The PDK used here is ASAP7 with modified .lib files: the timing, capacitance and power values were changed, while the .lef, .gds and wire RC files are unchanged. All results below are for the modified .lib, and differ from what the original PDK gives.

`src/rtl/control_sequencer_if.sv`:
```
// Control-unit <-> datapath bundle: IR/condition/run-control inputs and all datapath strobes.
interface control_sequencer_if;
  logic [31:0] ir;
  logic        con, start, stop;
  logic [4:0]  opcode;
  logic        Gra, Grb, Grc, Rin, Rout, BAout, Cout, CONN_in;
  logic        PCout, MDRout, ZLowOut, ZHighOut, HIout, LOout, InPortOut;
  logic        PCin, IRin, MARin, MDRin, Yin, Zin, HIin, LOin, OutPortIn, incPC, read, write;
  logic        run;

  modport slave (
    input  ir, con, start, stop,
    output opcode, Gra, Grb, Grc, Rin, Rout, BAout, Cout, CONN_in,
           PCout, MDRout, ZLowOut, ZHighOut, HIout, LOout, InPortOut,
           PCin, IRin, MARin, MDRin, Yin, Zin, HIin, LOin, OutPortIn, incPC, read, write, run
  );

  modport master (
    output ir, con, start, stop,
    input  opcode, Gra, Grb, Grc, Rin, Rout, BAout, Cout, CONN_in,
           PCout, MDRout, ZLowOut, ZHighOut, HIout, LOout, InPortOut,
           PCin, IRin, MARin, MDRin, Yin, Zin, HIin, LOin, OutPortIn, incPC, read, write, run
  );
endinterface

```
`src/rtl/control_sequencer.sv`:
```
// Moore control sequencer: fetch T0..T2, opcode-driven execute T3..T7, HALT with run control.
module control_sequencer #(
  parameter int MEM_WAIT = 0
) (
  input logic clk,
  input logic clr,
  control_sequencer_if.slave bus
);
  typedef enum logic [3:0] {RST, T0, T1, T2, T3, T4, T5, T6, T7, HALT} state_t;
  typedef enum logic [3:0] {C_LD, C_LDI, C_ST, C_RALU, C_IALU, C_MULDIV, C_UNARY, C_BR,
                            C_JR, C_IN, C_OUT, C_MFHI, C_MFLO, C_HALT, C_NOP} class_t;

  localparam logic [2:0] LP_WAIT = 3'(MEM_WAIT);
  localparam int B_GRA = 0, B_GRB = 1, B_GRC = 2, B_RIN = 3, B_ROUT = 4, B_BAOUT = 5, B_COUT = 6;
  localparam int B_CONNIN = 7, B_PCOUT = 8, B_MDROUT = 9, B_ZLOWOUT = 10, B_ZHIGHOUT = 11;
  localparam int B_HIOUT = 12, B_LOOUT = 13, B_INPORTOUT = 14, B_PCIN = 15, B_IRIN = 16;
  localparam int B_MARIN = 17, B_MDRIN = 18, B_YIN = 19, B_ZIN = 20, B_HIIN = 21, B_LOIN = 22;
  localparam int B_OUTPORTIN = 23, B_INCPC = 24, B_READ = 25, B_WRITE = 26;

  function automatic class_t f_class(input logic [4:0] op);
    class_t c;
    case (op) inside
      5'b00000:          c = C_LD;
      5'b00001:          c = C_LDI;
      5'b00010:          c = C_ST;
      [5'd3:5'd11]:      c = C_RALU;
      [5'd12:5'd14]:     c = C_IALU;
      5'b01111, 5'b10000: c = C_MULDIV;
      5'b10001, 5'b10010: c = C_UNARY;
      5'b10011:          c = C_BR;
      5'b10100:          c = C_JR;
      5'b10110:          c = C_IN;
      5'b10111:          c = C_OUT;
      5'b11000:          c = C_MFHI;
      5'b11001:          c = C_MFLO;
      5'b11011:          c = C_HALT;
      default:           c = C_NOP;
    endcase
    return c;
  endfunction

  function automatic state_t f_last(input class_t c);
    state_t s;
    case (c)
      C_LD, C_ST:             s = T7;
      C_LDI, C_RALU, C_IALU:  s = T5;
      C_MULDIV, C_BR:         s = T6;
      C_UNARY:                s = T4;
      default:                s = T3;
    endcase
    return s;
  endfunction

  function automatic logic [26:0] f_strobes(input state_t s, input class_t c, input logic cn);
    logic [26:0] v;
    v = 27'd0;
    case (s)
      T0: begin v[B_PCOUT] = 1'b1; v[B_MARIN] = 1'b1; v[B_INCPC] = 1'b1; v[B_ZIN] = 1'b1; end
      T1: begin v[B_ZLOWOUT] = 1'b1; v[B_PCIN] = 1'b1; v[B_READ] = 1'b1; v[B_MDRIN] = 1'b1; end
      T2: begin v[B_MDROUT] = 1'b1; v[B_IRIN] = 1'b1; end
      T3: case (c)
        C_LD, C_LDI, C_ST: begin v[B_GRB] = 1'b1; v[B_BAOUT] = 1'b1; v[B_YIN] = 1'b1; end
        C_RALU, C_IALU:    begin v[B_GRB] = 1'b1; v[B_ROUT] = 1'b1; v[B_YIN] = 1'b1; end
        C_MULDIV:          begin v[B_GRA] = 1'b1; v[B_ROUT] = 1'b1; v[B_YIN] = 1'b1; end
        C_UNARY:           begin v[B_GRB] = 1'b1; v[B_ROUT] = 1'b1; v[B_ZIN] = 1'b1; end
        C_BR:              begin v[B_GRA] = 1'b1; v[B_ROUT] = 1'b1; v[B_CONNIN] = 1'b1; end
        C_JR:              begin v[B_GRA] = 1'b1; v[B_ROUT] = 1'b1; v[B_PCIN] = 1'b1; end
        C_IN:              begin v[B_INPORTOUT] = 1'b1; v[B_GRA] = 1'b1; v[B_RIN] = 1'b1; end
        C_OUT:             begin v[B_GRA] = 1'b1; v[B_ROUT] = 1'b1; v[B_OUTPORTIN] = 1'b1; end
        C_MFHI:            begin v[B_HIOUT] = 1'b1; v[B_GRA] = 1'b1; v[B_RIN] = 1'b1; end
        C_MFLO:            begin v[B_LOOUT] = 1'b1; v[B_GRA] = 1'b1; v[B_RIN] = 1'b1; end
        default:           v = 27'd0;
      endcase
      T4: case (c)
        C_LD, C_LDI, C_ST, C_IALU: begin v[B_COUT] = 1'b1; v[B_ZIN] = 1'b1; end
        C_RALU:   begin v[B_GRC] = 1'b1; v[B_ROUT] = 1'b1; v[B_ZIN] = 1'b1; end
        C_MULDIV: begin v[B_GRB] = 1'b1; v[B_ROUT] = 1'b1; v[B_ZIN] = 1'b1; end
        C_UNARY:  begin v[B_ZLOWOUT] = 1'b1; v[B_GRA] = 1'b1; v[B_RIN] = 1'b1; end
        C_BR:     begin v[B_PCOUT] = 1'b1; v[B_YIN] = 1'b1; end
        default:  v = 27'd0;
      endcase
      T5: case (c)
        C_LD, C_ST:            begin v[B_ZLOWOUT] = 1'b1; v[B_MARIN] = 1'b1; end
        C_LDI, C_RALU, C_IALU: begin v[B_ZLOWOUT] = 1'b1; v[B_GRA] = 1'b1; v[B_RIN] = 1'b1; end
        C_MULDIV:              begin v[B_ZLOWOUT] = 1'b1; v[B_LOIN] = 1'b1; end
        C_BR:                  begin v[B_COUT] = 1'b1; v[B_ZIN] = 1'b1; end
        default:               v = 27'd0;
      endcase
      T6: case (c)
        C_LD:     begin v[B_READ] = 1'b1; v[B_MDRIN] = 1'b1; end
        C_ST:     begin v[B_GRA] = 1'b1; v[B_ROUT] = 1'b1; v[B_MDRIN] = 1'b1; end
        C_MULDIV: begin v[B_ZHIGHOUT] = 1'b1; v[B_HIIN] = 1'b1; end
        C_BR:     begin v[B_ZLOWOUT] = cn; v[B_PCIN] = cn; end
        default:  v = 27'd0;
      endcase
      T7: case (c)
        C_LD:    begin v[B_MDROUT] = 1'b1; v[B_GRA] = 1'b1; v[B_RIN] = 1'b1; end
        C_ST:    v[B_WRITE] = 1'b1;
        default: v = 27'd0;
      endcase
      default: v = 27'd0;
    endcase
    return v;
  endfunction

  state_t      r_state, w_next, w_boundary;
  class_t      w_class;
  logic [2:0]  r_wait, w_wait_nxt;
  logic        r_stop, w_stop_pend, w_hold, w_run;
  logic [26:0] r_str, w_str;
  logic [4:0]  r_opcode, w_opcode;
  logic        r_run;
  logic        w_unused_ir;

  assign w_class     = f_class(bus.ir[31:27]);
  assign w_stop_pend = r_stop | bus.stop;
  assign w_boundary  = w_stop_pend ? HALT : T0;
  assign w_hold      = (r_state == T1) || ((r_state == T6) && (w_class == C_LD));
  assign w_unused_ir = ^bus.ir[26:0];

  // Next state; memory-read steps stay put until the wait counter reaches MEM_WAIT.
  always_comb begin
    w_next     = r_state;
    w_wait_nxt = 3'd0;
    case (r_state)
      RST, T2: w_next = (r_state == RST) ? T0 : T3;
      T0:      w_next = T1;
      T1, T3, T4, T5, T6, T7: begin
        if (w_hold && (r_wait != LP_WAIT)) begin
          w_wait_nxt = r_wait + 3'd1;
        end else if (r_state == T1) begin
          w_next = T2;
        end else if ((r_state == T3) && (w_class == C_HALT)) begin
          w_next = HALT;
        end else if (r_state == f_last(w_class)) begin
          w_next = w_boundary;
        end else begin
          w_next = state_t'(r_state + 4'd1);
        end
      end
      HALT:    w_next = (bus.start && !bus.stop) ? T0 : HALT;
      default: w_next = RST;
    endcase
  end

  // Outputs are decoded from the next state so they register alongside it.
  always_comb begin
    w_str    = f_strobes(w_next, w_class, bus.con);
    w_run    = (w_next != RST) && (w_next != HALT);
    w_opcode = 5'b00000;
    if ((w_next >= T3) && (w_next <= T7)) begin
      if ((w_class == C_LD) || (w_class == C_LDI) || (w_class == C_ST) || (w_class == C_BR)) begin
        w_opcode = 5'b00011;
      end else begin
        w_opcode = bus.ir[31:27];
      end
    end else begin
      w_opcode = 5'b00000;
    end
  end

  always_ff @(posedge clk or negedge clr) begin
    if (!clr) begin
      r_state  <= RST;
      r_wait   <= 3'd0;
      r_stop   <= 1'b0;
      r_str    <= 27'd0;
      r_opcode <= 5'b00000;
      r_run    <= 1'b0;
    end else begin
      r_state  <= w_next;
      r_wait   <= w_wait_nxt;
      r_stop   <= (w_next == HALT) ? 1'b0 : w_stop_pend;
      r_str    <= w_str;
      r_opcode <= w_opcode;
      r_run    <= w_run;
    end
  end

  assign bus.opcode    = r_opcode;
  assign bus.run       = r_run;
  assign bus.Gra       = r_str[B_GRA];
  assign bus.Grb       = r_str[B_GRB];
  assign bus.Grc       = r_str[B_GRC];
  assign bus.Rin       = r_str[B_RIN];
  assign bus.Rout      = r_str[B_ROUT];
  assign bus.BAout     = r_str[B_BAOUT];
  assign bus.Cout      = r_str[B_COUT];
  assign bus.CONN_in   = r_str[B_CONNIN];
  assign bus.PCout     = r_str[B_PCOUT];
  assign bus.MDRout    = r_str[B_MDROUT];
  assign bus.ZLowOut   = r_str[B_ZLOWOUT];
  assign bus.ZHighOut  = r_str[B_ZHIGHOUT];
  assign bus.HIout     = r_str[B_HIOUT];
  assign bus.LOout     = r_str[B_LOOUT];
  assign bus.InPortOut = r_str[B_INPORTOUT];
  assign bus.PCin      = r_str[B_PCIN];
  assign bus.IRin      = r_str[B_IRIN];
  assign bus.MARin     = r_str[B_MARIN];
  assign bus.MDRin     = r_str[B_MDRIN];
  assign bus.Yin       = r_str[B_YIN];
  assign bus.Zin       = r_str[B_ZIN];
  assign bus.HIin      = r_str[B_HIIN];
  assign bus.LOin      = r_str[B_LOIN];
  assign bus.OutPortIn = r_str[B_OUTPORTIN];
  assign bus.incPC     = r_str[B_INCPC];
  assign bus.read      = r_str[B_READ];
  assign bus.write     = r_str[B_WRITE];
endmodule
```
`src/flat_wrapper.sv`:
```
// flat-port wrapper written by rule: the top's interface ports become plain ports
module control_sequencer_flat 
#(
  parameter int MEM_WAIT = 0
)
  (clk, clr, bus_ir, bus_con, bus_start, bus_stop, bus_opcode, bus_Gra, bus_Grb, bus_Grc, bus_Rin, bus_Rout, bus_BAout, bus_Cout, bus_CONN_in, bus_PCout, bus_MDRout, bus_ZLowOut, bus_ZHighOut, bus_HIout, bus_LOout, bus_InPortOut, bus_PCin, bus_IRin, bus_MARin, bus_MDRin, bus_Yin, bus_Zin, bus_HIin, bus_LOin, bus_OutPortIn, bus_incPC, bus_read, bus_write, bus_run);
  control_sequencer_if bus_i ();
  input logic clk;
  input logic clr;
  input wire logic [$bits(bus_i.ir)-1:0] bus_ir;
  input wire logic [$bits(bus_i.con)-1:0] bus_con;
  input wire logic [$bits(bus_i.start)-1:0] bus_start;
  input wire logic [$bits(bus_i.stop)-1:0] bus_stop;
  output wire logic [$bits(bus_i.opcode)-1:0] bus_opcode;
  output wire logic [$bits(bus_i.Gra)-1:0] bus_Gra;
  output wire logic [$bits(bus_i.Grb)-1:0] bus_Grb;
  output wire logic [$bits(bus_i.Grc)-1:0] bus_Grc;
  output wire logic [$bits(bus_i.Rin)-1:0] bus_Rin;
  output wire logic [$bits(bus_i.Rout)-1:0] bus_Rout;
  output wire logic [$bits(bus_i.BAout)-1:0] bus_BAout;
  output wire logic [$bits(bus_i.Cout)-1:0] bus_Cout;
  output wire logic [$bits(bus_i.CONN_in)-1:0] bus_CONN_in;
  output wire logic [$bits(bus_i.PCout)-1:0] bus_PCout;
  output wire logic [$bits(bus_i.MDRout)-1:0] bus_MDRout;
  output wire logic [$bits(bus_i.ZLowOut)-1:0] bus_ZLowOut;
  output wire logic [$bits(bus_i.ZHighOut)-1:0] bus_ZHighOut;
  output wire logic [$bits(bus_i.HIout)-1:0] bus_HIout;
  output wire logic [$bits(bus_i.LOout)-1:0] bus_LOout;
  output wire logic [$bits(bus_i.InPortOut)-1:0] bus_InPortOut;
  output wire logic [$bits(bus_i.PCin)-1:0] bus_PCin;
  output wire logic [$bits(bus_i.IRin)-1:0] bus_IRin;
  output wire logic [$bits(bus_i.MARin)-1:0] bus_MARin;
  output wire logic [$bits(bus_i.MDRin)-1:0] bus_MDRin;
  output wire logic [$bits(bus_i.Yin)-1:0] bus_Yin;
  output wire logic [$bits(bus_i.Zin)-1:0] bus_Zin;
  output wire logic [$bits(bus_i.HIin)-1:0] bus_HIin;
  output wire logic [$bits(bus_i.LOin)-1:0] bus_LOin;
  output wire logic [$bits(bus_i.OutPortIn)-1:0] bus_OutPortIn;
  output wire logic [$bits(bus_i.incPC)-1:0] bus_incPC;
  output wire logic [$bits(bus_i.read)-1:0] bus_read;
  output wire logic [$bits(bus_i.write)-1:0] bus_write;
  output wire logic [$bits(bus_i.run)-1:0] bus_run;
  assign bus_i.ir = bus_ir;
  assign bus_i.con = bus_con;
  assign bus_i.start = bus_start;
  assign bus_i.stop = bus_stop;
  assign bus_opcode = bus_i.opcode;
  assign bus_Gra = bus_i.Gra;
  assign bus_Grb = bus_i.Grb;
  assign bus_Grc = bus_i.Grc;
  assign bus_Rin = bus_i.Rin;
  assign bus_Rout = bus_i.Rout;
  assign bus_BAout = bus_i.BAout;
  assign bus_Cout = bus_i.Cout;
  assign bus_CONN_in = bus_i.CONN_in;
  assign bus_PCout = bus_i.PCout;
  assign bus_MDRout = bus_i.MDRout;
  assign bus_ZLowOut = bus_i.ZLowOut;
  assign bus_ZHighOut = bus_i.ZHighOut;
  assign bus_HIout = bus_i.HIout;
  assign bus_LOout = bus_i.LOout;
  assign bus_InPortOut = bus_i.InPortOut;
  assign bus_PCin = bus_i.PCin;
  assign bus_IRin = bus_i.IRin;
  assign bus_MARin = bus_i.MARin;
  assign bus_MDRin = bus_i.MDRin;
  assign bus_Yin = bus_i.Yin;
  assign bus_Zin = bus_i.Zin;
  assign bus_HIin = bus_i.HIin;
  assign bus_LOin = bus_i.LOin;
  assign bus_OutPortIn = bus_i.OutPortIn;
  assign bus_incPC = bus_i.incPC;
  assign bus_read = bus_i.read;
  assign bus_write = bus_i.write;
  assign bus_run = bus_i.run;
  control_sequencer #(.MEM_WAIT(MEM_WAIT)) u_core (.clk(clk), .clr(clr), .bus(bus_i));
endmodule
```
`config.mk`:
```
export PLATFORM = asap7
export DESIGN_NAME = control_sequencer_flat
export DESIGN_NICKNAME = d
export VERILOG_FILES = /design/src/rtl/control_sequencer_if.sv /design/src/rtl/control_sequencer.sv /design/src/flat_wrapper.sv
export SDC_FILE = /design/constraint.sdc
export NUM_CORES = 1
export LEC_CHECK = 0
export BUFFER_PORTS_ARGS = -buffer_cell BUFx4_ASAP7_75t_R
export CAP_MARGIN = 20
export CORE_ASPECT_RATIO = 1.5
export CORE_MARGIN = 1.2
export CORE_UTILIZATION = 45
export CORNER = TC
export DETAILED_ROUTE_END_ITERATION = 6
export PLACE_DENSITY = 0.75
export SYNTH_ARGS = -nofsm -noshare
export SYNTH_HDL_FRONTEND = slang
export SYNTH_SLANG_ARGS = --single-unit
export TC_NLDM_LIB_FILES = /design/modified/asap7sc7p5t_AO_RVT_TT_nldm_211120.lib /design/modified/asap7sc7p5t_INVBUF_RVT_TT_nldm_220122.lib /design/modified/asap7sc7p5t_OA_RVT_TT_nldm_211120.lib /design/modified/asap7sc7p5t_SIMPLE_RVT_TT_nldm_211120.lib /design/modified/asap7sc7p5t_SEQ_RVT_TT_nldm_220123.lib
```
`constraint.sdc`:
```
# times in ps, capacitances in fF
create_clock -name clk -period 370 [get_ports clk]
set_clock_uncertainty 20 [all_clocks]
set_input_delay 18.5 -clock clk [delete_from_list [all_inputs] [get_ports clk]]
set_output_delay 18.5 -clock clk [all_outputs]
set_load 5 [all_outputs]
```
`asap7_excerpts/config.mk`:
```
# Some lines of asap7/config.mk
# The design's config.mk overrides what is set with ?=.
export DONT_USE_CELLS          = *x1p*_ASAP7* *xp*_ASAP7*
export DONT_USE_CELLS          += SDF* ICG*
export IO_PLACER_H             ?= M4
export IO_PLACER_V             ?= M5
export PLACE_DENSITY ?= 0.60
export MIN_ROUTING_LAYER       ?= M2
export MIN_CLK_ROUTING_LAYER   ?= M4
export MAX_ROUTING_LAYER       ?= M7
```
`asap7_excerpts/tech.lef`:
```
# Some lines of asap7/lef/asap7_tech_1x_201209.lef
LAYER M1
  TYPE ROUTING ;
  DIRECTION VERTICAL ;
  PITCH 0.036 ;
  WIDTH 0.018 ;
END M1
LAYER M2
  TYPE ROUTING ;
  DIRECTION HORIZONTAL ;
  WIDTH 0.018 ;
  PITCH 0.045 0.036 ;
END M2
LAYER M3
  TYPE ROUTING ;
  DIRECTION VERTICAL ;
  PITCH 0.036 ;
  WIDTH 0.018 ;
END M3
LAYER M4
  TYPE ROUTING ;
  DIRECTION HORIZONTAL ;
  PITCH 0.048 ;
  WIDTH 0.024 ;
END M4
LAYER M5
  TYPE ROUTING ;
  DIRECTION VERTICAL ;
  PITCH 0.048 ;
  WIDTH 0.024 ;
END M5
LAYER M6
  TYPE ROUTING ;
  DIRECTION HORIZONTAL ;
  PITCH 0.064 ;
  WIDTH 0.032 ;
END M6
LAYER M7
  TYPE ROUTING ;
  DIRECTION VERTICAL ;
  PITCH 0.064 ;
  WIDTH 0.032 ;
  TYPE ROUTING ;
  DIRECTION VERTICAL ;
END M7
# Some lines of asap7/lef/asap7sc7p5t_28_R_1x_220121a.lef
SITE asap7sc7p5t
  CLASS CORE ;
  SIZE 0.054 BY 0.270 ;
END asap7sc7p5t
```
`asap7_excerpts/setRC.tcl`:
```
# Some lines of asap7/setRC.tcl
# Resistance in kohm and capacitance in fF, per um of wire. Final timing uses extracted values instead.
set_layer_rc -layer M2 -resistance 4.62311E-02 -capacitance 1.84542E-01
set_layer_rc -layer M3 -resistance 3.63251E-02 -capacitance 1.53955E-01
set_layer_rc -layer M4 -resistance 2.03083E-02 -capacitance 1.89434E-01
set_layer_rc -layer M5 -resistance 1.93005E-02 -capacitance 1.71593E-01
set_layer_rc -layer M6 -resistance 1.18619E-02 -capacitance 1.76146E-01
set_layer_rc -layer M7 -resistance 1.25311E-02 -capacitance 1.47030E-01
set_wire_rc -signal -resistance 3.23151E-02 -capacitance 1.73323E-01
set_wire_rc -clock -resistance 5.13971E-02 -capacitance 1.44549E-01
```
`asap7_excerpts/modified/cells.lib`:
```
/* Modified .lib (not the original ASAP7 values) */
/* An excerpt, not the whole library; the values are the modified ones that the flow read. Cells:
   for some kinds of gate, the type with the most instances after synthesis (run 1). It also covers
   part of the worst setup path after layout (run 1). Some of that path's arcs have their delay
   table, with only the index points near the path's slews and loads. Of an arc's conditions, only
   those that set its delay on the path are kept. Further tables are examples, with their first few
   index points only. Units and nominal conditions, the same in each file, are given once.
   Everything else is left out. */
/* /design/modified/asap7sc7p5t_AO_RVT_TT_nldm_211120.lib (modified) */
library (asap7sc7p5t_AO_RVT_TT_nldm_211120) {
  delay_model : table_lookup;
  capacitive_load_unit (1,ff);
  leakage_power_unit : "1pW";
  time_unit : "1ps";
  voltage_unit : "1V";
  nom_voltage : 0.7;
  lu_table_template (delay_template_7x7_x1) {
    variable_1 : input_net_transition;
    variable_2 : total_output_net_capacitance;
  }
  cell (AO21x1_ASAP7_75t_R) {
    area : 0.08748;
    leakage_power () {
      value : 95.8531;
    }
    pin (Y) {
      direction : output;
      function : "(A1 * A2) + (B)";
      max_capacitance : 46.08;
    }
    pin (A1) {
      direction : input;
      capacitance : 0.517103;
      rise_capacitance : 0.517103;
      fall_capacitance : 0.509155;
    }
    pin (A2) {
      direction : input;
      capacitance : 0.530119;
      rise_capacitance : 0.530119;
      fall_capacitance : 0.529737;
    }
    pin (B) {
      direction : input;
      capacitance : 0.530785;
      rise_capacitance : 0.524994;
      fall_capacitance : 0.530785;
    }
  }
  cell (AO22x2_ASAP7_75t_R) {
    area : 0.1458;
    pin (Y) {
      direction : output;
      function : "(A1 * A2) + (B1 * B2)";
      max_capacitance : 92.16;
      timing () {
        related_pin : "A2";
        timing_sense : positive_unate;
        timing_type : combinational;
        when : "(A1 * !B1 * B2)";
        cell_rise (delay_template_7x7_x1) {
          index_1 ("10, 20");
          index_2 ("1.44, 2.88");
          values ( \
            "23.5912, 27.3724", \
            "26.8793, 30.6508" \
          );
        }
      }
    }
    pin (A1) {
      direction : input;
      capacitance : 0.47448;
      rise_capacitance : 0.47448;
      fall_capacitance : 0.473508;
    }
    pin (A2) {
      direction : input;
      capacitance : 0.519571;
      rise_capacitance : 0.513468;
      fall_capacitance : 0.519571;
    }
    pin (B1) {
      direction : input;
      capacitance : 0.507881;
      rise_capacitance : 0.507881;
      fall_capacitance : 0.500102;
    }
    pin (B2) {
      direction : input;
      capacitance : 0.543949;
      rise_capacitance : 0.543921;
      fall_capacitance : 0.543949;
    }
  }
}
/* /design/modified/asap7sc7p5t_INVBUF_RVT_TT_nldm_220122.lib (modified) */
library (asap7sc7p5t_INVBUF_RVT_TT_nldm_211120) {
  lu_table_template (delay_template_7x7_x1) {
    variable_1 : input_net_transition;
    variable_2 : total_output_net_capacitance;
  }
  power_lut_template (power_template_7x7_x1) {
    variable_1 : input_transition_time;
    variable_2 : total_output_net_capacitance;
  }
  cell (BUFx2_ASAP7_75t_R) {
    area : 0.0729;
    leakage_power () {
      value : 115.962;
    }
    pin (Y) {
      direction : output;
      function : "A";
      max_capacitance : 92.16;
      timing () {
        related_pin : "A";
        timing_sense : positive_unate;
        timing_type : combinational;
        cell_rise (delay_template_7x7_x1) {
          index_1 ("5, 10, 20");
          index_2 ("1.44, 2.88");
          values ( \
            "12.6829, 15.1661", \
            "14.0143, 16.4452", \
            "16.4337, 18.8811" \
          );
        }
      }
    }
    pin (A) {
      direction : input;
      capacitance : 0.406052;
      rise_capacitance : 0.406052;
      fall_capacitance : 0.406015;
    }
  }
  cell (INVx1_ASAP7_75t_R) {
    area : 0.04374;
    leakage_power () {
      value : 72.6455;
    }
    pin (Y) {
      direction : output;
      function : "!A";
      max_capacitance : 46.08;
      internal_power () {
        related_pin : "A";
        rise_power (power_template_7x7_x1) {
          index_1 ("5, 10, 20");
          index_2 ("0.72, 1.44, 2.88");
          values ( \
            "0.0765929, 0.0785969, 0.0799508", \
            "0.0732293, 0.0751199, 0.0756989", \
            "0.07205, 0.0732451, 0.0756208" \
          );
        }
      }
    }
    pin (A) {
      direction : input;
      capacitance : 0.607529;
      rise_capacitance : 0.607529;
      fall_capacitance : 0.607254;
    }
  }
  cell (INVx6_ASAP7_75t_R) {
    area : 0.11664;
    pin (Y) {
      direction : output;
      function : "!A";
      max_capacitance : 368.64;
      timing () {
        related_pin : "A";
        timing_sense : negative_unate;
        timing_type : combinational;
        cell_rise (delay_template_7x7_x1) {
          index_1 ("20, 40, 80");
          index_2 ("5.76, 11.52, 23.04");
          values ( \
            "12.4366, 16.8327, 24.4484", \
            "16.7014, 22.7767, 31.8064", \
            "22.5126, 30.8536, 43.3534" \
          );
        }
      }
    }
    pin (A) {
      direction : input;
      capacitance : 3.41279;
      rise_capacitance : 3.41279;
      fall_capacitance : 3.41179;
    }
  }
}
/* /design/modified/asap7sc7p5t_OA_RVT_TT_nldm_211120.lib (modified) */
library (asap7sc7p5t_OA_RVT_TT_nldm_211120) {
  lu_table_template (delay_template_7x7_x1) {
    variable_1 : input_net_transition;
    variable_2 : total_output_net_capacitance;
  }
  cell (OA21x2_ASAP7_75t_R) {
    area : 0.10206;
    leakage_power () {
      value : 204.495;
    }
    pin (Y) {
      direction : output;
      function : "(A1 * B) + (A2 * B)";
      max_capacitance : 92.16;
      timing () {
        related_pin : "A1";
        timing_sense : positive_unate;
        timing_type : combinational;
        cell_rise (delay_template_7x7_x1) {
          index_1 ("5, 10");
          index_2 ("1.44, 2.88, 5.76");
          values ( \
            "14.5141, 17.0518, 21.4563", \
            "15.5606, 18.0966, 22.4957" \
          );
        }
      }
    }
    pin (A1) {
      direction : input;
      capacitance : 0.477028;
      rise_capacitance : 0.470545;
      fall_capacitance : 0.477028;
    }
    pin (A2) {
      direction : input;
      capacitance : 0.503006;
      rise_capacitance : 0.502175;
      fall_capacitance : 0.503006;
    }
    pin (B) {
      direction : input;
      capacitance : 0.492482;
      rise_capacitance : 0.492482;
      fall_capacitance : 0.485995;
    }
  }
}
/* /design/modified/asap7sc7p5t_SIMPLE_RVT_TT_nldm_211120.lib (modified) */
library (asap7sc7p5t_SIMPLE_RVT_TT_nldm_211120) {
  lu_table_template (delay_template_7x7_x1) {
    variable_1 : input_net_transition;
    variable_2 : total_output_net_capacitance;
  }
  power_lut_template (power_template_7x7_x1) {
    variable_1 : input_transition_time;
    variable_2 : total_output_net_capacitance;
  }
  cell (AND3x1_ASAP7_75t_R) {
    area : 0.08748;
    leakage_power () {
      value : 150.132;
    }
    pin (Y) {
      direction : output;
      function : "(A * B * C)";
      max_capacitance : 46.08;
      internal_power () {
        related_pin : "C";
        rise_power (power_template_7x7_x1) {
          index_1 ("5, 10, 20");
          index_2 ("0.72, 1.44, 2.88");
          values ( \
            "0.0567284, 0.059203, 0.0618627", \
            "0.0548629, 0.0572241, 0.0598998", \
            "0.0521128, 0.054255, 0.0555841" \
          );
        }
      }
    }
    pin (A) {
      direction : input;
      capacitance : 0.454111;
      rise_capacitance : 0.453609;
      fall_capacitance : 0.454111;
    }
    pin (B) {
      direction : input;
      capacitance : 0.425822;
      rise_capacitance : 0.425822;
      fall_capacitance : 0.416648;
    }
    pin (C) {
      direction : input;
      capacitance : 0.425263;
      rise_capacitance : 0.425263;
      fall_capacitance : 0.415243;
    }
  }
  cell (AND5x2_ASAP7_75t_R) {
    area : 0.2916;
    pin (Y) {
      direction : output;
      function : "(A * B * C * D * E)";
      max_capacitance : 368.64;
      timing () {
        related_pin : "D";
        timing_sense : positive_unate;
        timing_type : combinational;
        cell_rise (delay_template_7x7_x1) {
          index_1 ("5, 10");
          index_2 ("5.76, 11.52");
          values ( \
            "41.8813, 53.0022", \
            "43.0156, 54.1722" \
          );
        }
      }
    }
    pin (A) {
      direction : input;
      capacitance : 0.76801;
      rise_capacitance : 0.763501;
      fall_capacitance : 0.76801;
    }
    pin (B) {
      direction : input;
      capacitance : 0.730708;
      rise_capacitance : 0.730708;
      fall_capacitance : 0.70442;
    }
    pin (C) {
      direction : input;
      capacitance : 0.75292;
      rise_capacitance : 0.75292;
      fall_capacitance : 0.726125;
    }
    pin (D) {
      direction : input;
      capacitance : 0.729666;
      rise_capacitance : 0.729666;
      fall_capacitance : 0.698144;
    }
    pin (E) {
      direction : input;
      capacitance : 0.719899;
      rise_capacitance : 0.719899;
      fall_capacitance : 0.68961;
    }
  }
  cell (NAND2x1_ASAP7_75t_R) {
    area : 0.08748;
    leakage_power () {
      value : 127.73;
    }
    pin (Y) {
      direction : output;
      function : "(!A) + (!B)";
      max_capacitance : 46.08;
      timing () {
        related_pin : "B";
        timing_sense : negative_unate;
        timing_type : combinational;
        cell_fall (delay_template_7x7_x1) {
          index_1 ("20, 40");
          index_2 ("1.44, 2.88, 5.76, 11.52");
          values ( \
            "7.6031, 10.2925, 15.0716, 24.5795", \
            "9.80154, 13.4369, 18.9977, 28.6143" \
          );
        }
      }
    }
    pin (A) {
      direction : input;
      capacitance : 0.990183;
      rise_capacitance : 0.990183;
      fall_capacitance : 0.953971;
    }
    pin (B) {
      direction : input;
      capacitance : 0.990331;
      rise_capacitance : 0.988843;
      fall_capacitance : 0.990331;
    }
  }
  cell (NOR2x1_ASAP7_75t_R) {
    area : 0.08748;
    leakage_power () {
      value : 90.2691;
    }
    pin (Y) {
      direction : output;
      function : "(!A * !B)";
      max_capacitance : 46.08;
      timing () {
        related_pin : "A";
        timing_sense : negative_unate;
        timing_type : combinational;
        cell_rise (delay_template_7x7_x1) {
          index_1 ("5, 10");
          index_2 ("0.72, 1.44");
          values ( \
            "5.98252, 7.79102", \
            "6.95173, 8.77451" \
          );
        }
      }
    }
    pin (A) {
      direction : input;
      capacitance : 1.1015;
      rise_capacitance : 1.06012;
      fall_capacitance : 1.1015;
    }
    pin (B) {
      direction : input;
      capacitance : 1.1189;
      rise_capacitance : 1.1189;
      fall_capacitance : 1.11618;
    }
  }
  cell (OR3x1_ASAP7_75t_R) {
    area : 0.08748;
    leakage_power () {
      value : 144.228;
    }
    pin (Y) {
      direction : output;
      function : "(A) + (B) + (C)";
      max_capacitance : 46.08;
      timing () {
        related_pin : "A";
        timing_sense : positive_unate;
        timing_type : combinational;
        cell_rise (delay_template_7x7_x1) {
          index_1 ("5, 10, 20");
          index_2 ("0.72, 1.44, 2.88");
          values ( \
            "6.91844, 8.5098, 11.534", \
            "7.78981, 9.37815, 12.4071", \
            "9.28481, 10.877, 13.9093" \
          );
        }
      }
    }
    pin (A) {
      direction : input;
      capacitance : 0.63883;
      rise_capacitance : 0.63883;
      fall_capacitance : 0.636565;
    }
    pin (B) {
      direction : input;
      capacitance : 0.597307;
      rise_capacitance : 0.585082;
      fall_capacitance : 0.597307;
    }
    pin (C) {
      direction : input;
      capacitance : 0.597616;
      rise_capacitance : 0.584251;
      fall_capacitance : 0.597616;
    }
  }
  cell (TIEHIx1_ASAP7_75t_R) {
    area : 0.04374;
    leakage_power () {
      value : 0.666393;
    }
    pin (H) {
      direction : output;
      function : "1";
    }
  }
  cell (XOR2x2_ASAP7_75t_R) {
    area : 0.16038;
    leakage_power () {
      value : 232.116;
    }
    pin (Y) {
      direction : output;
      function : "(A * !B) + (!A * B)";
      max_capacitance : 92.16;
      timing () {
        related_pin : "A";
        timing_sense : positive_unate;
        timing_type : combinational;
        when : "!B";
        cell_rise (delay_template_7x7_x1) {
          index_1 ("5, 10");
          index_2 ("1.44, 2.88, 5.76");
          values ( \
            "12.3186, 14.4077, 17.9882", \
            "12.9637, 15.0514, 18.6319" \
          );
        }
      }
    }
    pin (A) {
      direction : input;
      capacitance : 0.874795;
      rise_capacitance : 0.79719;
      fall_capacitance : 0.874795;
    }
    pin (B) {
      direction : input;
      capacitance : 0.923429;
      rise_capacitance : 0.923429;
      fall_capacitance : 0.91612;
    }
  }
}
/* /design/modified/asap7sc7p5t_SEQ_RVT_TT_nldm_220123.lib (modified) */
library (asap7sc7p5t_SEQ_RVT_TT_nldm_220123) {
  lu_table_template (delay_template_7x7) {
    variable_1 : input_net_transition;
    variable_2 : total_output_net_capacitance;
  }
  power_lut_template (passive_power_template_7x1) {
    variable_1 : input_transition_time;
  }
  cell (DFFASRHQNx1_ASAP7_75t_R) {
    area : 0.37908;
    leakage_power () {
      value : 248.157;
    }
    pin (QN) {
      direction : output;
      function : "IQN";
      max_capacitance : 46.08;
      timing () {
        related_pin : "CLK";
        timing_sense : non_unate;
        timing_type : rising_edge;
        cell_fall (delay_template_7x7) {
          index_1 ("20, 40");
          index_2 ("2.88, 5.76");
          values ( \
            "66.5217, 78.8787", \
            "71.736, 84.0966" \
          );
        }
      }
    }
    pin (CLK) {
      direction : input;
      capacitance : 0.36569;
      rise_capacitance : 0.36569;
      fall_capacitance : 0.364266;
      internal_power () {
        when : "(!D * !RESETN * !SETN * !QN)";
        rise_power (passive_power_template_7x1) {
          index_1 ("5, 10");
          values ( \
            "0.168219, 0.166388" \
          );
        }
      }
    }
    pin (D) {
      direction : input;
      capacitance : 0.443726;
      rise_capacitance : 0.443726;
      fall_capacitance : 0.441416;
    }
    pin (RESETN) {
      direction : input;
      capacitance : 0.584434;
      rise_capacitance : 0.584434;
      fall_capacitance : 0.582486;
    }
    pin (SETN) {
      direction : input;
      capacitance : 0.852766;
      rise_capacitance : 0.85102;
      fall_capacitance : 0.852766;
    }
    ff (IQN,IQNN) {
      clear : "!SETN";
      clocked_on : "CLK";
      next_state : "!D";
      preset : "!RESETN";
    }
  }
}
```
The following results are with the modified .lib, not the original.
======== Word-level counts from Yosys, hierarchy flattened ========
Memory sizes are Yosys's and may differ from the RTL's.
Cells that the tools add are included.
word-level totals
  bits of input ports ..................... 37
  logic and storage cells ................. 163
  bits in read-only memories .............. 32
  memories kept ........................... 1
  bits in registers ....................... 41
  output and inout bits ................... 33
memory list
  name             words  bits a word  rd ports  clocked after memory_dff  write ports  line                     text
  (no name shown)  8      4            1         0                         0            control_sequencer.sv:44  case (c)
operators by class
  magnitude comparators ................... 6
  equal/unequal tests ..................... 46
  bitwise operators ....................... 1
  add/sub/neg operators ................... 2
  mux-type cells .......................... 69
  reduce and logical (&&, ||, !) cells .... 32
operators by type and width
  kind                                                                    count
  4-bit 2-to-1 mux                                                        24
  5-bit equality test (second input constant)                             10
  4-bit by 3-bit equality test with 1-bit output (second input constant)  12
  4-bit equality test (second input constant)                             10
  8-bit case mux with 5 select lines                                      1
  1-bit 2-to-1 mux                                                        26
  4-bit by 2-bit equality test with 1-bit output (second input constant)  6
  6-bit OR reduction                                                      3
  4-bit case mux with 4 select lines                                      1
  7-bit OR reduction                                                      2
  4-bit by 1-bit equality test with 1-bit output (second input constant)  3
  1-bit case mux with 2 select lines                                      6
  5-bit by 4-bit <= comparator with 1-bit output (second input constant)  2
  5-bit 2-to-1 mux                                                        2
  2-bit OR reduction                                                      5
  3-bit 2-to-1 mux                                                        3
  3-bit case mux with 3 select lines                                      1
  3-bit OR reduction                                                      3
  1-bit logical AND                                                       8
  4-bit zero test                                                         2
  1-bit case mux with 4 select lines                                      2
  4-bit case mux with 2 select lines                                      1
  5-bit by 1-bit equality test with 1-bit output (second input constant)  1
  5-bit by 2-bit equality test with 1-bit output (second input constant)  1
  other kinds (18)                                                        21

======== Longest topological paths before layout ========
Gate-level depths: netlist (run 1).
  depth after elaboration ................. 30
  depth in mapped cells ................... 12
  gate-level depth less buffers ........... 9

======== Worst setup path before layout (run 1) ========
OpenSTA, ideal clock, no wires.
  path kind ............................... reg-to-reg
  start point ............................. register u_core.r_state[2]
  end point ............................... register u_core.r_str[8]
  data required time ...................... 332.8 ps
  stages on the path, launching flop included .. 12
  clock period less this slack ............ 313.7 ps
  slack ................................... 56.3 ps
  arrival time ............................ 276.5 ps
  library setup time ...................... 17.2 ps
  buffers on the path ..................... 3
  path through ............................ DFFASRHQNx1 BUFx12f INVx6 AND2x2 AO22x2 AND5x2 AND2x4 AO221x1 BUFx6f AND4x1 BUFx6f AO21x2
between the ends
  word-level cells in the longest chain between the ends .. 8
  elaborated cells between the ends (all ways) .. 27
  those cells by class .................... add/sub (1); eq/ne (12); mux (7); reduce/logical (7)
ends and longest elaborated chain
  what                                                                                                                     line                                                text
  from (decl)                                                                                                              control_sequencer.sv:106                            state_t r_state, w_next, w_boundary;
  from (signal assigned)                                                                                                   control_sequencer.sv:171                            r_state <= w_next;
  4-bit by 1-bit adder with 4-bit output, or another cell as far along                                                     control_sequencer.sv:138                            w_next = state_t'(r_state + 4'd1);
  4-bit 2-to-1 mux, or another cell as far along                                                                           control_sequencer.sv:135                            end else if (r_state == f_last(w_class)) begin
  4-bit 2-to-1 mux / 1-bit logical OR (equally long branches)                                                              control_sequencer.sv:133, control_sequencer.sv:118
  4-bit 2-to-1 mux / 1-bit logical AND (equally long branches)                                                             control_sequencer.sv:131, control_sequencer.sv:129
  4-bit 2-to-1 mux                                                                                                         control_sequencer.sv:129                            if (w_hold && (r_wait != LP_WAIT)) begin
  4-bit case mux with 4 select lines *                                                                                     control_sequencer.sv:125                            case (r_state)
  4-bit by 1-bit equality test with 1-bit output / 4-bit by 3-bit equality test with 1-bit output (equally long branches)  control_sequencer.sv:57                             case (s)
  1-bit case mux with 2 select lines *                                                                                     control_sequencer.sv:57
  via u_core.w_str[8]                                                                                                      control_sequencer.sv:110                            logic [26:0] r_str, w_str;
  to (signal assigned)                                                                                                     control_sequencer.sv:174                            r_str <= w_str;
  to (decl)                                                                                                                control_sequencer.sv:110
The timed path passes the listed nets; every way through them passes the cells marked *.

======== Worst setup path after layout (run 1) ========
Ends and elaborated chain as after synthesis.

======== Use of the excerpt's cells after synthesis (run 1) ========
cells by type
  cell              count  area of all instances (sq um)
  INVx1             46     2.012
  DFFASRHQNx1       40     15.163
  AND3x1            22     1.925
  BUFx2             17     1.239
  AO21x1            16     1.400
  OR3x1             13     1.137
  OA21x2            10     1.021
  NAND2x1           9      0.787
  NOR2x1            5      0.437
  XOR2x2            2      0.321
  AND5x2            1      0.292
  AO22x2            1      0.146
  INVx6             1      0.117
  TIEHIx1           1      0.044
  other types (27)  80     9.200
  all cells         264    35.240

======== Cell delays on the worst setup path of the routed design (run 1) ========
Extracted parasitics: loads include the wires, and delays are computed at the effective capacitance, not at the whole load.
launch
  path kind ............................... reg-to-reg
  clock arrival at the launching flip-flop .. 36.4 ps
arc by arc
  cell         timing arc  edges         wire delay to the input (ps)  slew at the input (ps)  fanout  load (fF)  cell delay (ps)
  DFFASRHQNx1  CLK -> QN   rise -> fall  0.0                           23.3                    2       4.34       73.4
  INVx6        A -> Y      fall -> rise  0.5                           46.1                    7       6.06       17.6
  AND2x2       A -> Y      rise -> rise  0.4                           21.0                    4       2.94       22.9
  AO22x2       A2 -> Y     rise -> rise  0.2                           15.7                    1       0.80       23.8
  AND5x2       D -> Y      rise -> rise  0.1                           9.7                     5       4.92       41.0
  NAND2x1      B -> Y      rise -> fall  0.6                           27.4                    9       5.50       15.5
  AOI211x1     A1 -> Y     fall -> rise  1.4                           24.7                    5       4.14       37.0
  AND4x1       C -> Y      rise -> rise  0.1                           62.8                    4       2.72       41.3
  AO21x2       B -> Y      rise -> rise  0.4                           28.2                    1       0.50       20.4
at the end point
  arrival time ............................ 333.0 ps
  data required time ...................... 369.9 ps
  slack ................................... 36.9 ps

The following results are with the modified .lib, not the original.
==> results of run 1 <==
[logic make-up (layout without fill, tap and decap cells)]
kind of cell | after synthesis | count (layout)
other | 1 | 40
xor gates and xnor gates | 3 | 3
and+or+nand+nor | 92 | 92
buffers and inverters | 74 | 122
DFF | 40 | 40
AOI/OAI and AO/OA | 54 | 54
[metrics by stage]
step	std cells	utilization
finish	429	0.5764
global route	429	0.5764
CTS	427	0.5745
detailed placement	404	0.5512
global placement	404	0.5512
floorplan	303	-
[tightest hold or removal path, cell delays in order]
cell	delay, ps
BUFx2	11
BUFx4	24
AND5x1	19
[state kept, by name, summed over array words and instances (netlist names)]
| name | count |
|---|---|
| u_core.r_str | 26 |
| u_core.bus.opcode | 5 |
| u_core.r_state | 4 |
| u_core.r_wait | 3 |
| u_core.bus.run | 1 |
| u_core.r_stop | 1 |
[worst max path at each step]
stage                        to               from  cells after the start  slack, ps
2_1_floorplan   u_core.r_str[8]  u_core.r_state[2]                     11         56
3_3_place_gp    u_core.r_str[8]  u_core.r_state[2]                      8         48
3_5_place_dp   u_core.r_str[17]  u_core.r_state[2]                      8         46
4_1_cts        u_core.r_str[17]  u_core.r_state[2]                      8         39
5_1_grt         u_core.r_str[8]  u_core.r_state[2]                      8         29
6_report        u_core.r_str[8]  u_core.r_state[2]                      8         37
[synthesized netlist by cell type (3+ instances only)]
cell,instances
AND3x1,22
OAI21x1,4
OR4x1,5
NAND2x1,9
OR3x1,13
OA21x2,10
AOI21x1,5
NOR2x1,5
NAND3x1,3
OA211x2,3
AND2x2,14
OR2x2,6
BUFx2,17
AND4x1,8
AO32x1,7
INVx1,46
DFFASRHQNx1,40
BUFx6f,3
AO21x1,16
[cell type report]
| cell class | count | area (sq um) |
|---|---|---|
| clock buffer | 7 | 0.5978 |
| clock inverter | 1 | 0.07290 |
| fill | 456 | 32.03 |
| inverter | 49 | 2.245 |
| multi-input combinational | 149 | 15.44 |
| sequential | 40 | 15.16 |
| tap | 78 | 2.274 |
| tie | 40 | 1.750 |
| timing repair buffer | 65 | 6.051 |
[what timing repair did]
action	in CTS	in global routing
hold buffers	15	2
setup buffers	0	0
hold endpoints to repair	54	2
setup endpoints to repair	0	0
[power by group through the flow]
stage,Clock (uW),Combinational (uW),Sequential (uW)
finish,55.4,255,98.0
global route,61.2,268,99.3
CTS,57.1,255,98.1
detailed placement,0,253,100
global placement,0,250,99.4
floorplan,0,213,95.3
[cells in the final DEF (no fill, tap or decap), types with 6 or more instances in the layout]
cell	instances
BUFx2	22
INVx1	46
OR2x2	6
OA21x2	10
AO32x1	7
NAND2x1	9
TIEHIx1	40
BUFx3	6
OR3x1	13
AND2x2	14
DFFASRHQNx1	40
AND3x1	22
AO21x1	16
AND4x1	8
BUFx4	42
[routing by layer]
layer | global-route usage | wire (um) | vias up
M7 | 0 | 0 | -
M6 | 0 | 0 | 0
M5 | 0.02269 | 25 | 0
M4 | 0.01938 | 55 | 30
M3 | 0.1585 | 389 | 140
M2 | 0.1133 | 191 | 1330
M1 | - | - | 1000
==> out/results.tsv, run 1 <==
stage	metric	value	unit
timing	Worst-Margin Slew	109.7	ps
detailed_routing	Avg Vias per Cell	5.828	
timing	Final Critical Period	333.1	ps
timing	fmax	3.002	GHz
placement	Area after DPL	41.68	sq um
clock_network	H-tree lvl count	2	
clock_network	later-pin clock latency in the skew report	36	ps
synth	synth top area cells	DFFASRHQNx1, INVx1, AND3x1, AO21x1, BUFx2	
timing	Setup TNS	0	ps
timing	Final Cycle Share	0.9002	
worst_setup_path	Critical Path Source Type	flop	
synth	Yosys top cell area share	0.4303	
min_path	end of the worst hold path	u_core.r_str[12]	
placement	RD Place Congestion	0.5144	
detailed_routing	wire per inst	1.543	um
placement	HPWL Detailed	504.1	um
pwr	PD cells	9374	nW/um^2
clock_network	post-cts repair resize count	0	
min_path	Hold Path Cell Cnt	3	
synth	flops & latches, synth	40	
pwr	PnR Total Power	408.6	uW
timing	Worst slew margin	0.6573	
final_layout	share of cells above drive strength 1	0.3476	
synth	Netlist cell types	41	
detailed_routing	drt initial violations	37	
pwr	Cell Int Power	204.7	uW
pwr	Seq pwr share	0.240	
min_path	worst hold path startpoint	bus_ir[31]	
floorplan	height of the die	13.24	um
synth	Seq/Total Area, Yosys	0.4303	
worst_setup_path	Top delay family on crit path	simple AND/OR/NAND/NOR gates	
placement	port bufs	42	
final_layout	Antenna Cells	0	
timing	endpoints failing hold	0	
worst_setup_path	max incr delay on CP	73	ps
worst_setup_path	flop-to-flop setup slack	37	ps
timing	setup slack after layout	36.91	ps
floorplan	die area	127.4	sq um
final_layout	cell area after layout	43.59	sq um
synth	synth warn	1	
synth	post-synthesis async set-or-reset flop share	1.000	
synth	Primary FF master, synth	DFFASRHQNx1	
pwr	Lkg Pwr	0.03442	uW
pwr	NetSw	203.9	uW
worst_setup_path	worst path bufs/invs	1	
pwr	Sw Share	0.4991	
timing	final hold slack	4.147	ps
detailed_routing	routed vias	2500	
worst_setup_path	RR Startpoint	u_core.r_state[2]	
synth	Compound-Gate Fraction of Synth Area	0.1717	
pwr	combinational fraction of design power	0.625	
synth	Post-Syn Area per Cell	0.1335	sq um
clock_network	CTS Sinks	40	
clock_network	CTS Buf Count	5	
clock_network	Clock Tree Buf Depth	2	
detailed_routing	1st-pass router iterations	2	
pwr	Worst VDD drop	2501	uV
placement	dpl ws	45.65	ps
detailed_routing	Routed WL	662	um
synth	Mapped Cells	264	
synth	Adder-Cell Fraction of Synth Area	0	
flow_run	MaxCap Viol Count	0	
grt	gr ovfl total	0	
timing	RSZ-0062 raised after global routing	false	
synth	Synth Cell Area	35.24	sq um
floorplan	Chip Width	9.625	um
detailed_routing	drt drc	0	
worst_setup_path	kind of critical path	reg2reg	
timing	Max Slew Vio Count	0	
worst_setup_path	Cell Chain, Critical Path	INVx6 > AND2x2 > AO22x2 > AND5x2 > NAND2x1 > AOI211x1 > AND4x1 > AO21x2	
worst_setup_path	WP data required	370	ps
floorplan	Core Area	75.63	sq um
worst_setup_path	crit path DAT	333	ps
worst_setup_path	CP endpoint kind	flop	
synth	Synth area leader	DFFASRHQNx1	
clock_network	root buffer cell	BUFx2	
final_layout	area grow syn2layout	23.71	%
worst_setup_path	Worst R2R Path Depth	8	
clock_network	clock-pin transition on the worst setup and hold timing paths	23	ps
synth	simple-gate share of the synthesized area	0.2528	
pwr	share of total power in the clock network	0.136	
min_path	worst min path class	in2reg	
worst_setup_path	crit-path max FO	9	
timing	final setup fails	0	
final_layout	final net count	387	
worst_setup_path	r2r endpoint	u_core.r_str[8]	
grt	vias in the first global route	2404	
floorplan	Initial Util	0.4660	
outcome	outcome	complete, no violations	
clock_network	CTS tree	done	
synth	largest family of logic cells by synthesized area	simple AND/OR/NAND/NOR gates	
worst_setup_path	Worst path slowest cell	DFFASRHQNx1	
floorplan	FP Rows	39	
detailed_routing	Routed Antenna Nets	0	
grt	GRT Total Usage	0.06556	
grt	first-pass GRT wire length	1089	um
synth	XOR/XNOR Fraction of Synth Area	0.01365	
grt	largest net degree at the start of global routing	41	
floorplan	# IOs	70	
No activity file was read; power rests on OpenSTA's default activity.
==> inputs of run 2 (changes only) <==
--- a/config.mk
+++ b/config.mk
@@ -7,12 +7,14 @@
 export LEC_CHECK = 0
 export BUFFER_PORTS_ARGS = -buffer_cell BUFx4_ASAP7_75t_R
 export CAP_MARGIN = 20
+export CELL_PAD_IN_SITES_DETAIL_PLACEMENT = 0
+export CELL_PAD_IN_SITES_GLOBAL_PLACEMENT = 1
 export CORE_ASPECT_RATIO = 1.5
 export CORE_MARGIN = 1.2
-export CORE_UTILIZATION = 45
+export CORE_UTILIZATION = 42
 export CORNER = TC
 export DETAILED_ROUTE_END_ITERATION = 6
-export PLACE_DENSITY = 0.75
+export PLACE_DENSITY = 0.86
 export SYNTH_ARGS = -nofsm -noshare
 export SYNTH_HDL_FRONTEND = slang
 export SYNTH_SLANG_ARGS = --single-unit
==> constraint.sdc (replaced) <==
# times in ps, capacitances in fF
create_clock -name clk -period 370 [get_ports clk]
set_clock_uncertainty 20 [all_clocks]
set_input_delay 18.5 -clock clk [delete_from_list [all_inputs] [get_ports clk]]
set_output_delay 18.5 -clock clk [all_outputs]
set_load 2 [all_outputs]
The following results are with the modified .lib, not the original.
==> out/results.tsv, run 2 (synthesis results as in run 1) <==
stage	metric	value	unit	change
timing	RSZ-0062 raised after global routing	false		unchanged
grt	largest net degree at the start of global routing	41		unchanged
pwr	Lkg Pwr	0.03512	uW	was 0.03442 uW
final_layout	final net count	387		unchanged
clock_network	CTS Sinks	40		unchanged
final_layout	Final Util	0.5524		was 0.5764
outcome	outcome	complete, no violations		unchanged
worst_setup_path	crit path DAT	329	ps	was 333 ps
grt	vias in the first global route	2298		was 2,404
detailed_routing	routed vias	2501		was 2,500
clock_network	later-pin clock latency in the skew report	40	ps	was 36 ps
min_path	worst hold path startpoint	bus_stop		was bus_ir[31]
clock_network	CTS tree	done		unchanged
final_layout	most frequent cells in the layout	BUFx4, INVx1, DFFASRHQNx1, TIEHIx1, AND3x1		was INVx1, BUFx4, DFFASRHQNx1, TIEHIx1
clock_network	H-tree lvl count	2		unchanged
clock_network	root buffer cell	BUFx4		was BUFx2
grt	first-pass GRT wire length	1086	um	was 1089 um
grt	GRT Total Usage	0.06364		was 0.06556
pwr	Seq pwr share	0.237		was 0.240
flow_run	MaxCap Viol Count	0		unchanged
min_path	worst min path class	in2reg		unchanged
placement	Area after DPL	41.83	sq um	was 41.68 sq um
detailed_routing	M3 WL	387	um	was 389 um
worst_setup_path	Cell Chain, Critical Path	INVx6 > AND2x2 > AO22x2 > AND5x2 > NAND2x1 > AOI211x1 > AND4x1 > AO21x2		unchanged
pwr	Worst VDD drop	2425	uV	was 2501 uV
detailed_routing	Routed Antenna Nets	0		unchanged
placement	HPWL Detailed	516	um	was 504.1 um
pwr	PD cells	9428	nW/um^2	was 9374 nW/um^2
timing	Worst slew margin	0.6665		was 0.6573
worst_setup_path	RR Startpoint	u_core.r_state[2]		unchanged
placement	RD Place Congestion	0.5164		was 0.5144
min_path	Hold Path Cell Cnt	4		was 3
timing	endpoints failing hold	0		unchanged
pwr	share of total power in the clock network	0.210		was 0.136
timing	Final Critical Period	326.1	ps	was 333.1 ps
floorplan	die area	134.5	sq um	was 127.4 sq um
worst_setup_path	r2r endpoint	u_core.r_str[8]		unchanged
worst_setup_path	crit-path max FO	9		unchanged
detailed_routing	M4 wire length	31	um	was 55 um
clock_network	Clock Tree Buf Depth	2		unchanged
clock_network	post-cts repair resize count	0		unchanged
worst_setup_path	Worst R2R Path Depth	8		unchanged
floorplan	Initial Util	0.4411		was 0.4660
worst_setup_path	max incr delay on CP	70	ps	was 73 ps
timing	Setup TNS	0	ps	unchanged
worst_setup_path	WP data required	373	ps	was 370 ps
placement	port bufs	42		unchanged
pwr	Cell Int Power	237.0	uW	was 204.7 uW
detailed_routing	drt initial violations	26		was 37
worst_setup_path	CP endpoint kind	flop		unchanged
worst_setup_path	Worst path slowest cell	DFFASRHQNx1		unchanged
pwr	NetSw	179.0	uW	was 203.9 uW
grt	gr ovfl total	0		unchanged
floorplan	Core Area	79.90	sq um	was 75.63 sq um
worst_setup_path	Critical Path Source Type	flop		unchanged
detailed_routing	wire per inst	1.564	um	was 1.543 um
final_layout	share of cells above drive strength 1	0.3476		unchanged
min_path	end of the worst hold path	u_core.r_stop		was u_core.r_str[12]
detailed_routing	Routed WL	674	um	was 662 um
worst_setup_path	flop-to-flop setup slack	44	ps	was 37 ps
final_layout	Antenna Cells	0		unchanged
final_layout	area grow syn2layout	25.24	%	was 23.71%
detailed_routing	WL M2	219	um	was 191 um
floorplan	# IOs	70		unchanged
final_layout	Largest Register	u_core.r_str		unchanged
floorplan	FP Rows	40		was 39
detailed_routing	1st-pass router iterations	4		was 2
timing	Worst-Margin Slew	106.7	ps	was 109.7 ps
detailed_routing	Avg Vias per Cell	5.803		was 5.828
clock_network	clock-pin transition on the worst setup and hold timing paths	16	ps	was 23 ps
final_layout	Largest register FFs	26		unchanged
detailed_routing	drt drc	0		unchanged
final_layout	cell area after layout	44.13	sq um	was 43.59 sq um
clock_network	CTS Buf Count	5		unchanged
timing	Final Cycle Share	0.8814		was 0.9002
timing	Max Slew Vio Count	0		unchanged
floorplan	height of the die	13.62	um	was 13.24 um
worst_setup_path	kind of critical path	reg2reg		unchanged
timing	final setup fails	0		unchanged
pwr	combinational fraction of design power	0.552		was 0.625
pwr	Sw Share	0.4303		was 0.4991
final_layout	most common cell after layout, fill and taps aside	BUFx4		was INVx1
timing	fmax	3.066	GHz	was 3.002 GHz
floorplan	Chip Width	9.879	um	was 9.625 um
run 2: area by class of cell:
cell class,instances,area (sq um)
flip-flops and latches,40,15.16
repair buffers,65,6.065
tie cells,40,1.750
well taps,80,2.333
inverters,49,2.245
multi-input cells,149,15.44
fillers,439,35.76
clock buffers,8,1.137
run 2: critical path: cells and delay by family, from the launching register on:
| kind | cells | cell delay, ps |
|---|---|---|
| and+or+nand+nor | 4 | 120 |
| AOI/OAI and AO/OA | 3 | 80 |
| buffers and inverters | 1 | 17 |
| DFF | 1 | 70 |
run 2: metrics by stage:
step | total power [uW] | setup WS, ps | instances | hold slack (ps)
3_5_place_dp | 328.8 | 48.77 | 407 | 7.328
5_1_grt | 437.1 | 35.29 | 431 | 0.6144
6_report | 416.1 | 43.88 | 431 | 1.941
3_3_place_gp | 326.4 | 50.41 | 407 | 6.618
4_1_cts | 419.5 | 45.05 | 431 | 1.280
2_1_floorplan | 283.8 | 56.33 | 303 | -20.97
run 2: worst max path at each step:
stage	to	startpoint
detailed placement	u_core.r_str[8]	u_core.r_state[2]
floorplan	u_core.r_str[8]	u_core.r_state[2]
global route	u_core.r_str[8]	u_core.r_state[2]
CTS	u_core.r_str[8]	u_core.r_state[2]
finish	u_core.r_str[8]	u_core.r_state[2]
global placement	u_core.r_str[8]	u_core.r_state[2]
run 2: power by group through the flow:
stage	clock network [uW]	registers (uW)	logic [uW]
finish	87.5	98.7	230
detailed placement	0	100	229
global placement	0	99.9	226
CTS	89.4	98.8	231
global route	92.1	99.9	245
floorplan	0	95.3	188
run 2: layer usage:
metal,vias to the layer above,track usage,part of all wire
M7,-,0,0
M6,0,0,0
M5,0,0.03021,0.052
M4,34,0.01256,0.046
M3,110,0.1482,0.57
M2,1357,0.1167,0.32
M1,1000,-,-
run 2: what timing repair did:
| action | in CTS | in global routing |
|---|---|---|
| endpoints found under the hold margin | 54 | 0 |
| setup buffers | 0 | 0 |
| hold buffers | 16 | 0 |
==> inputs of run 3 (changes only) <==
--- a/config.mk
+++ b/config.mk
@@ -9,7 +9,6 @@
 export CAP_MARGIN = 20
 export CELL_PAD_IN_SITES_DETAIL_PLACEMENT = 0
 export CELL_PAD_IN_SITES_GLOBAL_PLACEMENT = 1
-export CORE_ASPECT_RATIO = 1.5
 export CORE_MARGIN = 1.2
 export CORE_UTILIZATION = 42
 export CORNER = TC
The following results are with the modified .lib, not the original.
==> out/results.tsv, run 3 (synthesis results as in run 1) <==
stage	metric	value	unit	change
worst_setup_path	WP data required	370	ps	was 373 ps
min_path	end of the worst hold path	u_core.r_stop		unchanged
grt	GRT Total Usage	0.06288		was 0.06364
placement	RD Place Congestion	0.5515		was 0.5164
final_layout	Largest register FFs	26		unchanged
placement	port bufs	42		unchanged
placement	HPWL Detailed	498.6	um	was 516 um
timing	Final Critical Period	331.6	ps	was 326.1 ps
floorplan	# IOs	70		unchanged
clock_network	setup bufs post-CTS	0		unchanged
clock_network	CTS Buf Count	5		unchanged
worst_setup_path	Critical Path Source Type	flop		unchanged
timing	RSZ-0062 raised after global routing	false		unchanged
grt	gr ovfl total	0		unchanged
placement	placed cells	393		was 407
placement	dpl ws	44.64	ps	was 48.77 ps
timing	fmax	3.016	GHz	was 3.066 GHz
worst_setup_path	crit-path max FO	9		unchanged
worst_setup_path	crit path DAT	332	ps	was 329 ps
worst_setup_path	CP endpoint kind	flop		unchanged
timing	Final Cycle Share	0.8962		was 0.8814
flow_run	MaxCap Viol Count	0		unchanged
timing	endpoints failing hold	0		unchanged
floorplan	FP Rows	33		was 40
min_path	worst hold path startpoint	bus_stop		unchanged
final_layout	register area	15.16	sq um	unchanged
detailed_routing	Avg Vias per Cell	5.998		was 5.803
pwr	Lkg Pwr	0.03441	uW	was 0.03512 uW
detailed_routing	wire per inst	1.577	um	was 1.564 um
worst_setup_path	Worst path slowest cell	DFFASRHQNx1		unchanged
detailed_routing	drt initial violations	58		was 26
timing	Max Slew Vio Count	0		unchanged
floorplan	Initial Util	0.4360		was 0.4411
outcome	outcome	complete, no violations		unchanged
clock_network	H-tree lvl count	2		unchanged
timing	Worst-Margin Slew	104.3	ps	was 106.7 ps
worst_setup_path	Worst R2R Path Depth	8		unchanged
final_layout	most common cell after layout, fill and taps aside	INVx1		was BUFx4
pwr	Worst VDD drop	2861	uV	was 2425 uV
clock_network	CTS Sinks	40		unchanged
min_path	worst min path class	in2reg		unchanged
worst_setup_path	worst path bufs/invs	1		unchanged
grt	largest net degree at the start of global routing	41		unchanged
grt	first-pass GRT wire length	1114	um	was 1086 um
timing	setup slack after layout	38.39	ps	was 43.88 ps
detailed_routing	drt drc	0		unchanged
timing	final setup fails	0		unchanged
worst_setup_path	r2r endpoint	u_core.r_str[17]		was u_core.r_str[8]
detailed_routing	top layer in use	M5		unchanged
detailed_routing	M4 wire length	63	um	was 31 um
final_layout	area grow syn2layout	22.67	%	was 25.24%
clock_network	CTS tree	done		unchanged
final_layout	multi-input logic area	15.44	sq um	unchanged
detailed_routing	WL M2	255	um	was 219 um
worst_setup_path	RR Startpoint	u_core.r_state[2]		unchanged
clock_network	root buffer cell	BUFx2		was BUFx4
final_layout	Antenna Cells	0		unchanged
clock_network	later-pin clock latency in the skew report	36	ps	was 40 ps
clock_network	clock-pin transition on the worst setup and hold timing paths	23	ps	was 16 ps
pwr	PnR Total Power	378.1	uW	was 416.1 uW
final_layout	share of cells above drive strength 1	0.3494		was 0.3476
final_layout	final net count	388		was 387
timing	Setup TNS	0	ps	unchanged
worst_setup_path	max incr delay on CP	73	ps	was 70 ps
detailed_routing	1st-pass router iterations	4		unchanged
final_layout	most frequent cells in the layout	INVx1, BUFx4, DFFASRHQNx1, TIEHIx1, BUFx2		was BUFx4, INVx1, DFFASRHQNx1, TIEHIx1, AND3x1
detailed_routing	Routed WL	659	um	was 674 um
worst_setup_path	Cell Chain, Critical Path	INVx6 > AND2x2 > AO22x2 > AND5x2 > NAND2x1 > AOI211x1 > AND4x1 > AO21x2		unchanged
detailed_routing	Routed Antenna Nets	0		unchanged
floorplan	height of the die	11.56	um	was 13.62 um
timing	Worst slew margin	0.6740		was 0.6665
min_path	Hold Path Cell Cnt	4		unchanged
final_layout	Largest Register	u_core.r_str		unchanged
final_layout	Filler Cells Inserted	446		was 439
worst_setup_path	flop-to-flop setup slack	38	ps	was 44 ps
pwr	PD cells	8747	nW/um^2	was 9428 nW/um^2
floorplan	Chip Width	11.56	um	was 9.879 um
grt	vias in the first global route	2380		was 2,298
clock_network	Clock Tree Buf Depth	2		unchanged
floorplan	Core Area	80.83	sq um	was 79.90 sq um
detailed_routing	M3 WL	322	um	was 387 um
worst_setup_path	kind of critical path	reg2reg		unchanged
worst_setup_path	Top delay family on crit path	simple AND/OR/NAND/NOR gates		unchanged
detailed_routing	routed vias	2507		was 2,501
floorplan	die area	133.6	sq um	was 134.5 sq um
final_layout	Finished Layout Cells	418		was 431
[run 3: metrics by stage]
step           hold WS, ps  instance area [sq um]  utilization
3_5_place_dp         7.462                  41.42       0.5124
2_1_floorplan       -20.97                  36.95            -
4_1_cts             0.7252                  43.01       0.5321
5_1_grt            0.05131                  43.23       0.5348
3_3_place_gp         7.848                  41.42       0.5124
6_report             2.429                  43.23       0.5348
[run 3: metal layers]
layer / vias to the layer above / track usage
M5: 0 / 0.01587
M7: - / 0
M4: 20 / 0.01686
M6: 0 / 0
M2: 1314 / 0.1488
M3: 171 / 0.1250
M1: 1002 / -
[run 3: how the worst max path moves through the flow]
stage / startpoint / end / slack (ps) / cells after the start
4_1_cts: u_core.r_state[2] / u_core.r_str[17] / 39 / 8
5_1_grt: u_core.r_state[2] / u_core.r_str[17] / 29 / 8
6_report: u_core.r_state[2] / u_core.r_str[17] / 38 / 8
2_1_floorplan: u_core.r_state[2] / u_core.r_str[8] / 56 / 11
3_5_place_dp: u_core.r_state[2] / u_core.r_str[17] / 45 / 8
3_3_place_gp: u_core.r_state[2] / u_core.r_str[17] / 47 / 8
[run 3: cell type report]
class | instances | share of cell area
sequential | 40 | 0.3508
clock inverter | 2 | 0.003035
multi-input combinational | 149 | 0.3572
clock buffer | 6 | 0.01012
tap | 66 | 0.04452
inverter | 49 | 0.05194
timing repair buffer | 66 | 0.1420
tie | 40 | 0.04047
[run 3: where the power goes]
group	internal, uW	total, uW	switching, uW
clock network	16.1	50.7	34.6
logic	98.9	230	131
registers	84.6	97.4	12.8
total	200	378	179
[run 3: timing repair]
item	in CTS	in global routing
setup endpoints to repair	0	0
hold buffers	14	3
gates resized for setup	0	0
endpoints found under the hold margin	54	4
[run 3: worst register-to-register path: stages (launching register included)]
cell,delay [ps]
DFFASRHQNx1,73
INVx6,17
AND2x2,22
AO22x2,24
AND5x2,41
NAND2x1,17
AOI211x1,37
AND4x1,43
AO21x2,22
